===== src/rtl/branch_predict_updater_pkg.sv =====
// Shared types and helpers for the branch-resolution update path.
// The optional BRANCH_PRED_STATS_EN macro adds resolve/mispredict counters to the top.
package branch_predict_updater_pkg;

  localparam int PHT_INDEX_W        = 10;
  localparam int BTB_INDEX_W        = 10;
  localparam int BTB_TAG_W          = 20;
  localparam int BTB_CONTENT_W      = 30;
  localparam int GLOBAL_HISTORY_W   = 6;
  localparam int UPDATE_QUEUE_DEPTH = 4;

  typedef logic [PHT_INDEX_W-1:0]      PHTIndex;
  typedef logic [BTB_INDEX_W-1:0]      BTBIndex;
  typedef logic [BTB_TAG_W-1:0]        BTBTag;
  typedef logic [BTB_CONTENT_W-1:0]    BTBContent;
  typedef logic [GLOBAL_HISTORY_W-1:0] GlobalBranchHistory;
  typedef logic [1:0]                  PHTCounter;

  localparam PHTCounter PHT_COUNTER_MAX = 2'd3;
  localparam PHTCounter PHT_COUNTER_MIN = 2'd0;

  typedef struct packed {
    PHTIndex     phtIndex;
    logic        isBranchTakenPredicted;
    logic        isNextPcPredicted;
    logic [31:0] predictedNextPC;
  } BranchPredict;

  typedef struct packed {
    BTBTag     tag;
    BTBContent content;
  } BTBEntry;

  typedef struct packed {
    logic [31:0] pc;
    logic        isConditional;
    logic        isTaken;
    logic [31:0] target;
    PHTIndex     phtIndex;
  } BranchResolve;

  function automatic BTBIndex ToBTB_Index(input logic [31:0] pc);
    return pc[BTB_INDEX_W+1:2];
  endfunction

  function automatic BTBTag ToBTB_Tag(input logic [31:0] pc);
    return pc[31:BTB_INDEX_W+2];
  endfunction

  function automatic BTBContent ToBTB_Content(input logic [31:0] target);
    return target[31:2];
  endfunction

  // 0 strong-NT, 1 weak-NT, 2 weak-T, 3 strong-T; saturates at both ends.
  function automatic PHTCounter NextPHTCounter(input PHTCounter cnt, input logic taken);
    if (taken)
      return (cnt == PHT_COUNTER_MAX) ? cnt : cnt + 2'd1;
    else
      return (cnt == PHT_COUNTER_MIN) ? cnt : cnt - 2'd1;
  endfunction

endpackage


===== src/rtl/branch_update_queue.sv =====
// In-order FIFO of resolved-branch records; head is readable combinationally.
module branch_update_queue
  import branch_predict_updater_pkg::*;
#(
  parameter int DEPTH = UPDATE_QUEUE_DEPTH
) (
  input  logic         clk,
  input  logic         rstN,
  input  logic         push,
  input  BranchResolve push_data,
  input  logic         pop,
  output logic         full,
  output logic         empty,
  output BranchResolve head
);

  localparam int AW = $clog2(DEPTH);

  // Extra pointer MSB distinguishes full from empty when the indices match.
  logic [AW:0]  wr_ptr_reg;
  logic [AW:0]  rd_ptr_reg;
  BranchResolve mem_reg [DEPTH];

  assign empty = (wr_ptr_reg == rd_ptr_reg);
  assign full  = (wr_ptr_reg[AW] != rd_ptr_reg[AW]) &&
                 (wr_ptr_reg[AW-1:0] == rd_ptr_reg[AW-1:0]);
  assign head  = mem_reg[rd_ptr_reg[AW-1:0]];

  always_ff @(posedge clk) begin
    if (push && !full)
      mem_reg[wr_ptr_reg[AW-1:0]] <= push_data;
  end

  always_ff @(posedge clk or negedge rstN) begin
    if (!rstN) begin
      wr_ptr_reg <= '0;
      rd_ptr_reg <= '0;
    end else begin
      if (push && !full)
        wr_ptr_reg <= wr_ptr_reg + 1'b1;
      if (pop && !empty)
        rd_ptr_reg <= rd_ptr_reg + 1'b1;
    end
  end

endmodule


===== src/rtl/branch_predict_updater.sv =====
// Writes resolved branch outcomes back into the PHT/BTB and keeps committed history.
// Define BRANCH_PRED_STATS_EN to add the statResolved/statMispredict counters.
module branch_predict_updater
  import branch_predict_updater_pkg::*;
#(
  parameter int QUEUE_DEPTH = UPDATE_QUEUE_DEPTH
) (
  input  logic               clk,
  input  logic               rstN,
  input  logic               resolveValid,
  output logic               resolveReady,
  input  logic [31:0]        resolvePC,
  input  logic               resolveIsConditional,
  input  logic               resolveIsTaken,
  input  logic [31:0]        resolveTarget,
  input  BranchPredict       resolvePredict,
  output PHTIndex            phtReadIndex,
  input  PHTCounter          phtReadData,
  output logic               phtWe,
  output PHTIndex            phtWriteIndex,
  output PHTCounter          phtWriteData,
  output logic               btbWe,
  output BTBIndex            btbWriteIndex,
  output BTBEntry            btbWriteEntry,
  output logic               historyRestore,
  output GlobalBranchHistory committedHistory
`ifdef BRANCH_PRED_STATS_EN
  ,
  output logic [31:0]        statResolved,
  output logic [31:0]        statMispredict
`endif
);

  logic               accept;
  logic               mispredict;
  logic               q_full;
  logic               q_empty;
  BranchResolve       push_rec;
  BranchResolve       head_rec;

  logic               s1_valid_reg;
  BranchResolve       s1_rec_reg;
  logic               fwd_valid_reg;
  PHTCounter          fwd_data_reg;
  PHTCounter          base_counter;
  PHTCounter          new_counter;
  logic               pht_we;
  logic               btb_we;
  logic               fwd_next;

  GlobalBranchHistory history_reg;
  logic               restore_reg;

  assign resolveReady = rstN && !q_full;
  assign accept       = resolveValid && resolveReady;

  assign push_rec = '{pc:            resolvePC,
                      isConditional: resolveIsConditional,
                      isTaken:       resolveIsTaken,
                      target:        resolveTarget,
                      phtIndex:      resolvePredict.phtIndex};

  assign mispredict =
      (resolveIsTaken != resolvePredict.isBranchTakenPredicted) ||
      (resolveIsTaken && (!resolvePredict.isNextPcPredicted ||
                          resolvePredict.predictedNextPC != resolveTarget));

  branch_update_queue #(.DEPTH(QUEUE_DEPTH)) u_queue (
    .clk       (clk),
    .rstN      (rstN),
    .push      (accept),
    .push_data (push_rec),
    .pop       (!q_empty),
    .full      (q_full),
    .empty     (q_empty),
    .head      (head_rec)
  );

  always_ff @(posedge clk or negedge rstN) begin
    if (!rstN) begin
      history_reg <= '0;
      restore_reg <= 1'b0;
    end else begin
      restore_reg <= accept && mispredict;
      if (accept && resolveIsConditional)
        history_reg <= {history_reg[GLOBAL_HISTORY_W-2:0], resolveIsTaken};
    end
  end

  // The RAM returns stale data when S1 writes the index being read, so the
  // freshly computed counter is carried into the next S1 instead.
  assign base_counter = fwd_valid_reg ? fwd_data_reg : phtReadData;
  assign new_counter  = NextPHTCounter(base_counter, s1_rec_reg.isTaken);
  assign pht_we       = s1_valid_reg && s1_rec_reg.isConditional;
  assign btb_we       = s1_valid_reg && s1_rec_reg.isTaken;
  assign fwd_next     = !q_empty && pht_we && (s1_rec_reg.phtIndex == head_rec.phtIndex);

  always_ff @(posedge clk or negedge rstN) begin
    if (!rstN) begin
      s1_valid_reg  <= 1'b0;
      s1_rec_reg    <= '0;
      fwd_valid_reg <= 1'b0;
      fwd_data_reg  <= '0;
    end else begin
      s1_valid_reg  <= !q_empty;
      fwd_valid_reg <= fwd_next;
      fwd_data_reg  <= new_counter;
      if (!q_empty)
        s1_rec_reg <= head_rec;
    end
  end

  assign phtReadIndex     = q_empty ? '0 : head_rec.phtIndex;
  assign phtWe            = pht_we;
  assign phtWriteIndex    = pht_we ? s1_rec_reg.phtIndex : '0;
  assign phtWriteData     = pht_we ? new_counter : '0;
  assign btbWe            = btb_we;
  assign btbWriteIndex    = btb_we ? ToBTB_Index(s1_rec_reg.pc) : '0;
  assign btbWriteEntry    = btb_we ? BTBEntry'{tag:     ToBTB_Tag(s1_rec_reg.pc),
                                               content: ToBTB_Content(s1_rec_reg.target)}
                                   : '0;
  assign historyRestore   = restore_reg;
  assign committedHistory = history_reg;

`ifdef BRANCH_PRED_STATS_EN
  logic [31:0] stat_resolved_reg;
  logic [31:0] stat_mispredict_reg;

  always_ff @(posedge clk or negedge rstN) begin
    if (!rstN) begin
      stat_resolved_reg   <= '0;
      stat_mispredict_reg <= '0;
    end else if (accept) begin
      stat_resolved_reg <= stat_resolved_reg + 32'd1;
      if (mispredict)
        stat_mispredict_reg <= stat_mispredict_reg + 32'd1;
    end
  end

  assign statResolved   = stat_resolved_reg;
  assign statMispredict = stat_mispredict_reg;
`endif

endmodule


===== config.mk =====
export PLATFORM = ihp-sg13g2
export DESIGN_NAME = branch_predict_updater
export DESIGN_NICKNAME = d
export VERILOG_FILES = /design/src/rtl/branch_predict_updater_pkg.sv /design/src/rtl/branch_update_queue.sv /design/src/rtl/branch_predict_updater.sv
export SDC_FILE = /design/constraint.sdc
export NUM_CORES = 1
export LEC_CHECK = 0
export ABC_AREA = 0
export BUFFER_PORTS_ARGS = -buffer_cell sg13g2_buf_2
export CAP_MARGIN = 20
export CORE_UTILIZATION = 51
export DETAILED_ROUTE_END_ITERATION = 7
export HOLD_SLACK_MARGIN = 0.15
export PLACE_DENSITY = 0.79
export SYNTH_ARGS = -nofsm -noshare
export SYNTH_HDL_FRONTEND = slang
export SYNTH_SLANG_ARGS = --single-unit

===== constraint.sdc =====
create_clock -name clk -period 3.62 [get_ports clk]
set_input_delay 0 -clock clk [delete_from_list [all_inputs] [get_ports clk]]
set_output_delay 0 -clock clk [all_outputs]
set_load 0.005 [all_outputs]

==> reports/summary.txt, run 1 <==
Clock power share -> 18.8%
Setup ws final -> 1.34 ns
Syn Area/Cell -> 29.1 sq um
Fmax achieved -> 0.439 GHz
Int Power -> 13.9 mW
Port bufs -> 204
Mapped Cells -> 1085
Slew Viols, Final -> 0
Synth top cells by count -> dfrbpq_1, mux2_1, and2_1, mux4_1, xor2_1
GPL Wtd Cong -> 0.514
Clock period minus worst slack -> 2.28 ns
WS Path Type -> flip-flop to flip-flop
Crit path required time -> 3.82 ns
Area Growth Syn to Fin -> 21.6%
Crit. End Element -> flip-flop
Core Region -> 0.0610 sq mm
Detailed Routing Iterations Pass 1 -> 4
Clock slew at the register clock pins of the worst setup and hold paths -> 0.03 ns
Ports -> 207
Fin. Hold Viols -> 0
Tap cell count -> 0
Sw Pwr -> 3.71 mW
DIE AREA -> 0.0805 sq mm
CTS Buffer Depth -> 3
Post-synthesis simple-gate area fraction -> 3.76%
Crit path launch type -> flip-flop
Final HPWL DP -> 42500 microns
Starting Density -> 51.7%
Register area share after synthesis -> 58.6%
Most common cell in the netlist -> dfrbpq_1
#FFs+latches synth -> 377
Largest net degree at the start of global routing -> 9
Sw frac -> 21.1%
Grt total ovfl -> 0
# hold bufs at CTS -> 81
Leading area contributor after synthesis -> dfrbpq_1
Number of vias per cell -> 5.83
Worst-margin pin slew -> 0.567 ns
Final wirelength -> 56600 microns
Post-Route Setup TNS -> 0 ns
Compound-cell area share of the yosys netlist -> 0.823%
FP Rows -> 65
H-tree depth -> 3
Max-fanout violation count -> 0
Hold WS -> 0.260 ns
Vias in the first global route -> 11.4k
Rel. slew slack -> 77.4%
Register-to-register setup slack -> 1.34 ns
Antenna-violating nets left -> 0
Worst VDD drop -> 4220 uV
Final Cycle Share -> 62.9%
Drc violations -> 0
Max-cap violations -> 0
Metal3 routed WL -> 24400 microns
Global-route usage over all layers -> 9.10%
Flop pwr share -> 53.1%
CTS tree -> done
Setup bufs post-CTS -> 0
Metal4 wire len -> 651 microns
TritonCTS buffer count -> 57
HP Class -> primary input to flip-flop
Fraction of post-synthesis cell area in the top cell type by area -> 58.6%
Initial antenna violation count -> 0
Yosys cell types -> 30
Chip height -> 284 microns
Share of layout cells above drive strength 1 -> 15.5%
CTS resizes -> 0
Ant diodes -> 0
Max reg flops -> 288
Logic pwr share -> 28.0%
Layout Skew -> 0.0128 ns
Synth Cell Area -> 0.0315 sq mm
Yosys warning count -> 1
# clock sinks -> 377
RSZ-0062 raised after global routing -> no
WL per Instance -> 32.3 microns
Critical Path Fanout Max -> 8
Final #Nets -> 1866
Largest family of logic cells by synthesized area -> multiplexers
CTS root buf -> buf_8
WL Metal2 -> 31500 microns
First-pass GRT wire length -> 85800 microns
CP arrival -> 2.48 ns
Ys flop type -> dfrbpq_1
PD cells -> 458 mW/mm^2
Lkg Pwr -> 1730 nW
XOR/XNOR Fraction of Synth Area -> 2.30%
Area contributors post-synth -> dfrbpq_1, mux2_1, mux4_1
Initial drt markers -> 521
DP Worst Slack -> 1.32 ns
Via Count -> 10.2k
Final Setup Violations -> 0
Die width -> 284 microns
Clock Latency Late Sink -> 0.32 ns
Status -> complete, no violations
Multiplexer share of the synthesized area -> 29.2%
[area by class of cell]
type / instances / area, sq um
multi-input cells: 632 / 11400
clock inverters: 1 / 5.44
fillers: 2736 / 22600
clock buffers: 58 / 2430
inverters: 4 / 21.8
tie cells: 288 / 2090
flip-flops and latches: 377 / 18500
repair buffers: 391 / 3950
[final timing paths]
kind                                                         from                                end  cells past startpoint
min in group asynchronous                                    rstN          s1_rec_reg[6]$_DFFE_PN0N_                      2
worst max-delay path            u_queue.rd_ptr_reg[1]$_DFFE_PN0N_    u_queue.mem_reg[3][2]$_DFFE_PP_                      8
worst min register to register  u_queue.wr_ptr_reg[2]$_DFFE_PN0P_  u_queue.wr_ptr_reg[2]$_DFFE_PN0P_                      1
worst min-delay path                           resolvePredict[37]    u_queue.mem_reg[2][3]$_DFFE_PP_                      3
worst max register to register  u_queue.rd_ptr_reg[1]$_DFFE_PN0N_    u_queue.mem_reg[3][2]$_DFFE_PP_                      8
max in group asynchronous                                    rstN         s1_rec_reg[28]$_DFFE_PN0N_                      6
[critical path, cell delays in order, from the launching register on]
cell and delay [ns]:
dfrbpq_1 0.31, xnor2_1 0.14, nand3_1 0.07, and3_1 0.29, nand3_1 0.51, buf_2 0.27, buf_2 0.17, buf_1 0.24
mux2_1 0.18
[power by group through the flow]
stage / Sequential, mW / Combinational, mW / Clock [mW]
finish: 9.33 / 4.92 / 3.31
global placement: 9.31 / 4.73 / 0
CTS: 9.34 / 4.95 / 3.34
detailed placement: 9.38 / 4.86 / 0
floorplan: 9.06 / 3.98 / 0
global route: 9.50 / 5.31 / 3.49
[cells in the final DEF, fill, tap and decap left out]
| cell | count |
|---|---|
| a21o_1 | 11 |
| a21oi_1 | 7 |
| a22oi_1 | 1 |
| and2_1 | 85 |
| and3_1 | 1 |
| and3_2 | 3 |
| buf_1 | 101 |
| buf_16 | 49 |
| buf_2 | 209 |
| buf_8 | 9 |
| dfrbpq_1 | 377 |
| dlygate4sd3_1 | 81 |
| inv_1 | 5 |
| mux2_1 | 360 |
| mux4_1 | 70 |
| nand2_1 | 4 |
| nand2_2 | 1 |
| nand2b_1 | 3 |
| nand3_1 | 4 |
| nand4_1 | 5 |
| nor2_1 | 5 |
| nor2_2 | 1 |
| nor2b_1 | 4 |
| nor3_1 | 3 |
| nor4_1 | 8 |
| o21ai_1 | 5 |
| or2_1 | 1 |
| tiehi | 288 |
| xnor2_1 | 22 |
| xor2_1 | 28 |
[per-layer routing]
metal	track usage, %	up-vias	share of wire [%]
Metal5	0	-	0
Metal4	0.192	0	1.2
Metal3	14.1	96	43
Metal2	23.0	4761	56
Metal1	-	5354	-
[metrics by stage]
| step | std cells | area, sq um | util [%] | total power, mW |
|---|---|---|---|---|
| 2_1_floorplan | 1372 | 33600 | - | 13.0 |
| 3_3_place_gp | 1611 | 34600 | 56.7 | 14.0 |
| 3_5_place_dp | 1611 | 34600 | 56.7 | 14.2 |
| 4_1_cts | 1751 | 38300 | 62.9 | 17.6 |
| 5_1_grt | 1751 | 38300 | 62.9 | 18.3 |
| 6_report | 1751 | 38300 | 62.9 | 17.6 |
[cell families after synthesis]
group | Yosys count
AOI/OAI and AO/OA | 24
xor gates and xnor gates | 50
other | 1
DFF | 377
and+or+nand+nor | 128
buffers and inverters | 75
muxes | 430
No activity file was read; power rests on OpenSTA's default activity.
==> run 2, diff against run 1 <==
==> constraint.sdc (replaced) <==
create_clock -name clk -period 2.3 [get_ports clk]
set_input_delay 0 -clock clk [delete_from_list [all_inputs] [get_ports clk]]
set_output_delay 0 -clock clk [all_outputs]
set_load 0.005 [all_outputs]
==> reports/summary.txt, run 2 (same netlist as run 1, synthesis figures left out) <==
Final Setup Violations -> 0 (unchanged)
Core Region -> 0.0610 sq mm (unchanged)
Placed instance count -> 1619 (was 1611)
WL Metal2 -> 31700 microns (was 31500 microns)
Rel. slew slack -> 77.5% (was 77.4%)
Initial antenna violation count -> 0 (unchanged)
Most frequent cells in the layout -> dfrbpq_1, mux2_1, tiehi (unchanged)
# clock sinks -> 377 (unchanged)
Drc violations -> 0 (unchanged)
Layout Skew -> 0.00771 ns (was 0.0128 ns)
Die width -> 284 microns (unchanged)
Slew Viols, Final -> 0 (unchanged)
RSZ-0062 raised after global routing -> no (unchanged)
Ant diodes -> 0 (unchanged)
Fmax achieved -> 0.499 GHz
Reg-to-reg startpoint -> u_queue.rd_ptr_reg[0]$_DFFE_PN0N_ (was u_queue.rd_ptr_reg[1]$_DFFE_PN0N_)
Detailed Routing Iterations Pass 1 -> 4 (unchanged)
Hold path startpoint -> resolvePC[11] (was resolvePredict[37])
CTS root buf -> buf_8 (unchanged)
FP Rows -> 65 (unchanged)
Setup ws final -> 0.296 ns (was 1.34 ns)
Critical Path Fanout Max -> 5 (was 8)
Clock period minus worst slack -> 2.00 ns
Port bufs -> 204 (unchanged)
Area Growth Syn to Fin -> 21.9% (was 21.6%)
Tap cell count -> 0 (unchanged)
TritonCTS buffer count -> 57 (unchanged)
Chip height -> 284 microns (unchanged)
DIE AREA -> 0.0805 sq mm (unchanged)
Final HPWL DP -> 43200 microns (was 42500 microns)
Max reg flops -> 288 (unchanged)
Vias in the first global route -> 11.4k (about the same)
Max-fanout violation count -> 0 (unchanged)
Max-cap violations -> 0 (unchanged)
Share of layout cells above drive strength 1 -> 15.9% (was 15.5%)
Worst-margin pin slew -> 0.565 ns (was 0.567 ns)
Lkg Pwr -> 1730 nW (about the same)
WS Path Type -> primary input to flip-flop (was flip-flop to flip-flop)
Status -> complete, no violations (unchanged)
First-pass GRT wire length -> 86900 microns (was 85800 microns)
Fin. Hold Viols -> 0 (unchanged)
CTS tree -> done (unchanged)
DP Worst Slack -> 0.346 ns (was 1.32 ns)
Final #Nets -> 1874 (was 1866)
Ports -> 207 (unchanged)
Clock Latency Late Sink -> 0.32 ns (about the same)
Initial drt markers -> 443 (was 521)
Final wirelength -> 57200 microns (was 56600 microns)
Hold WS -> 0.266 ns (was 0.260 ns)
Finished Layout Cells -> 1759 (was 1751)
Metal3 routed WL -> 24400 microns (about the same)
WL per Instance -> 32.5 microns (was 32.3 microns)
Worst VDD drop -> 9870 uV (was 4220 uV)
Worst Setup SP -> resolveTarget[29] (was u_queue.rd_ptr_reg[1]$_DFFE_PN0N_)
CP arrival -> 2.21 ns (was 2.48 ns)
Most common cell after layout, fill and taps aside -> dfrbpq_1 (unchanged)
Antenna-violating nets left -> 0 (unchanged)
Largest net degree at the start of global routing -> 9 (unchanged)
CTS Buffer Depth -> 3 (unchanged)
Via Count -> 10.2k (about the same)
Grt total ovfl -> 0 (unchanged)
Post-Route Setup TNS -> 0 ns (unchanged)
Crit path required time -> 2.50 ns (was 3.82 ns)
H-tree depth -> 3 (unchanged)
HP Class -> primary input to flip-flop (unchanged)
PD cells -> 720 mW/mm^2 (was 458 mW/mm^2)
Metal4 wire len -> 1020 microns (was 651 microns)
Clock slew at the register clock pins of the worst setup and hold paths -> 0.03 ns (about the same)
Number of vias per cell -> 5.82 (was 5.83)
Crit. End Element -> flip-flop (unchanged)
Final Cycle Share -> 87.1%
Starting Density -> 51.7% (unchanged)
Global-route usage over all layers -> 9.21% (was 9.10%)
Power Total -> 27.7 mW (was 17.6 mW)
GPL Wtd Cong -> 0.513 (was 0.514)
Crit path launch type -> primary input (was flip-flop)
run 2: area by class of cell:
class | instances | area, sq um
Timing Repair Buffer | 399 | 4040
Clock buffer | 58 | 2430
Tie cell | 288 | 2090
Multi-Input combinational cell | 632 | 11400
Inverter | 4 | 21.8
Fill cell | 2715 | 22500
Sequential cell | 377 | 18500
Clock inverter | 1 | 5.44
run 2: metrics by stage:
step           util (%)  cell area (sq um)
2_1_floorplan         -              33600
3_3_place_gp       56.9              34700
3_5_place_dp       56.9              34700
4_1_cts            63.0              38400
5_1_grt            63.0              38400
6_report           63.0              38400
run 2: final timing paths:
check | to | slack [ns] | cells past startpoint
min in group asynchronous | s1_rec_reg[47]$_DFFE_PN0N_ | 0.35 | 2
worst max-delay path | historyRestore$_DFF_PN0_ | 0.30 | 8
worst min register to register | u_queue.rd_ptr_reg[2]$_DFFE_PN0N_ | 0.29 | 1
worst max register to register | historyRestore$_DFF_PN0_ | 0.37 | 7
worst min-delay path | u_queue.mem_reg[0][55]$_DFFE_PP_ | 0.27 | 3
max in group asynchronous | s1_rec_reg[18]$_DFFE_PN0N_ | 1.08 | 5
run 2: metal layers:
metal	share of wire [%]	global-route usage (%)
Metal4	1.8	0.230
Metal5	0.023	0
Metal3	43	14.3
Metal2	55	23.3
run 2: what timing repair did:
action / CTS / global route
hold buffers: 81 / 0
setup buffers: 0 / 0
hold endpoints to repair: 300 / 0
gates resized for setup: 0 / 0
run 2: worst max-delay path: stages:
cell	delay [ns]
dlygate4sd3_1	0.36
buf_2	0.12
xor2_1	0.22
nor4_1	0.36
nand4_1	0.33
nor4_1	0.29
a21oi_1	0.13
dlygate4sd3_1	0.40
run 2: power breakdown:
group | switching [mW] | internal [mW]
clock | 1.84 | 3.37
combinational | 2.80 | 4.95
sequential | 1.20 | 13.5
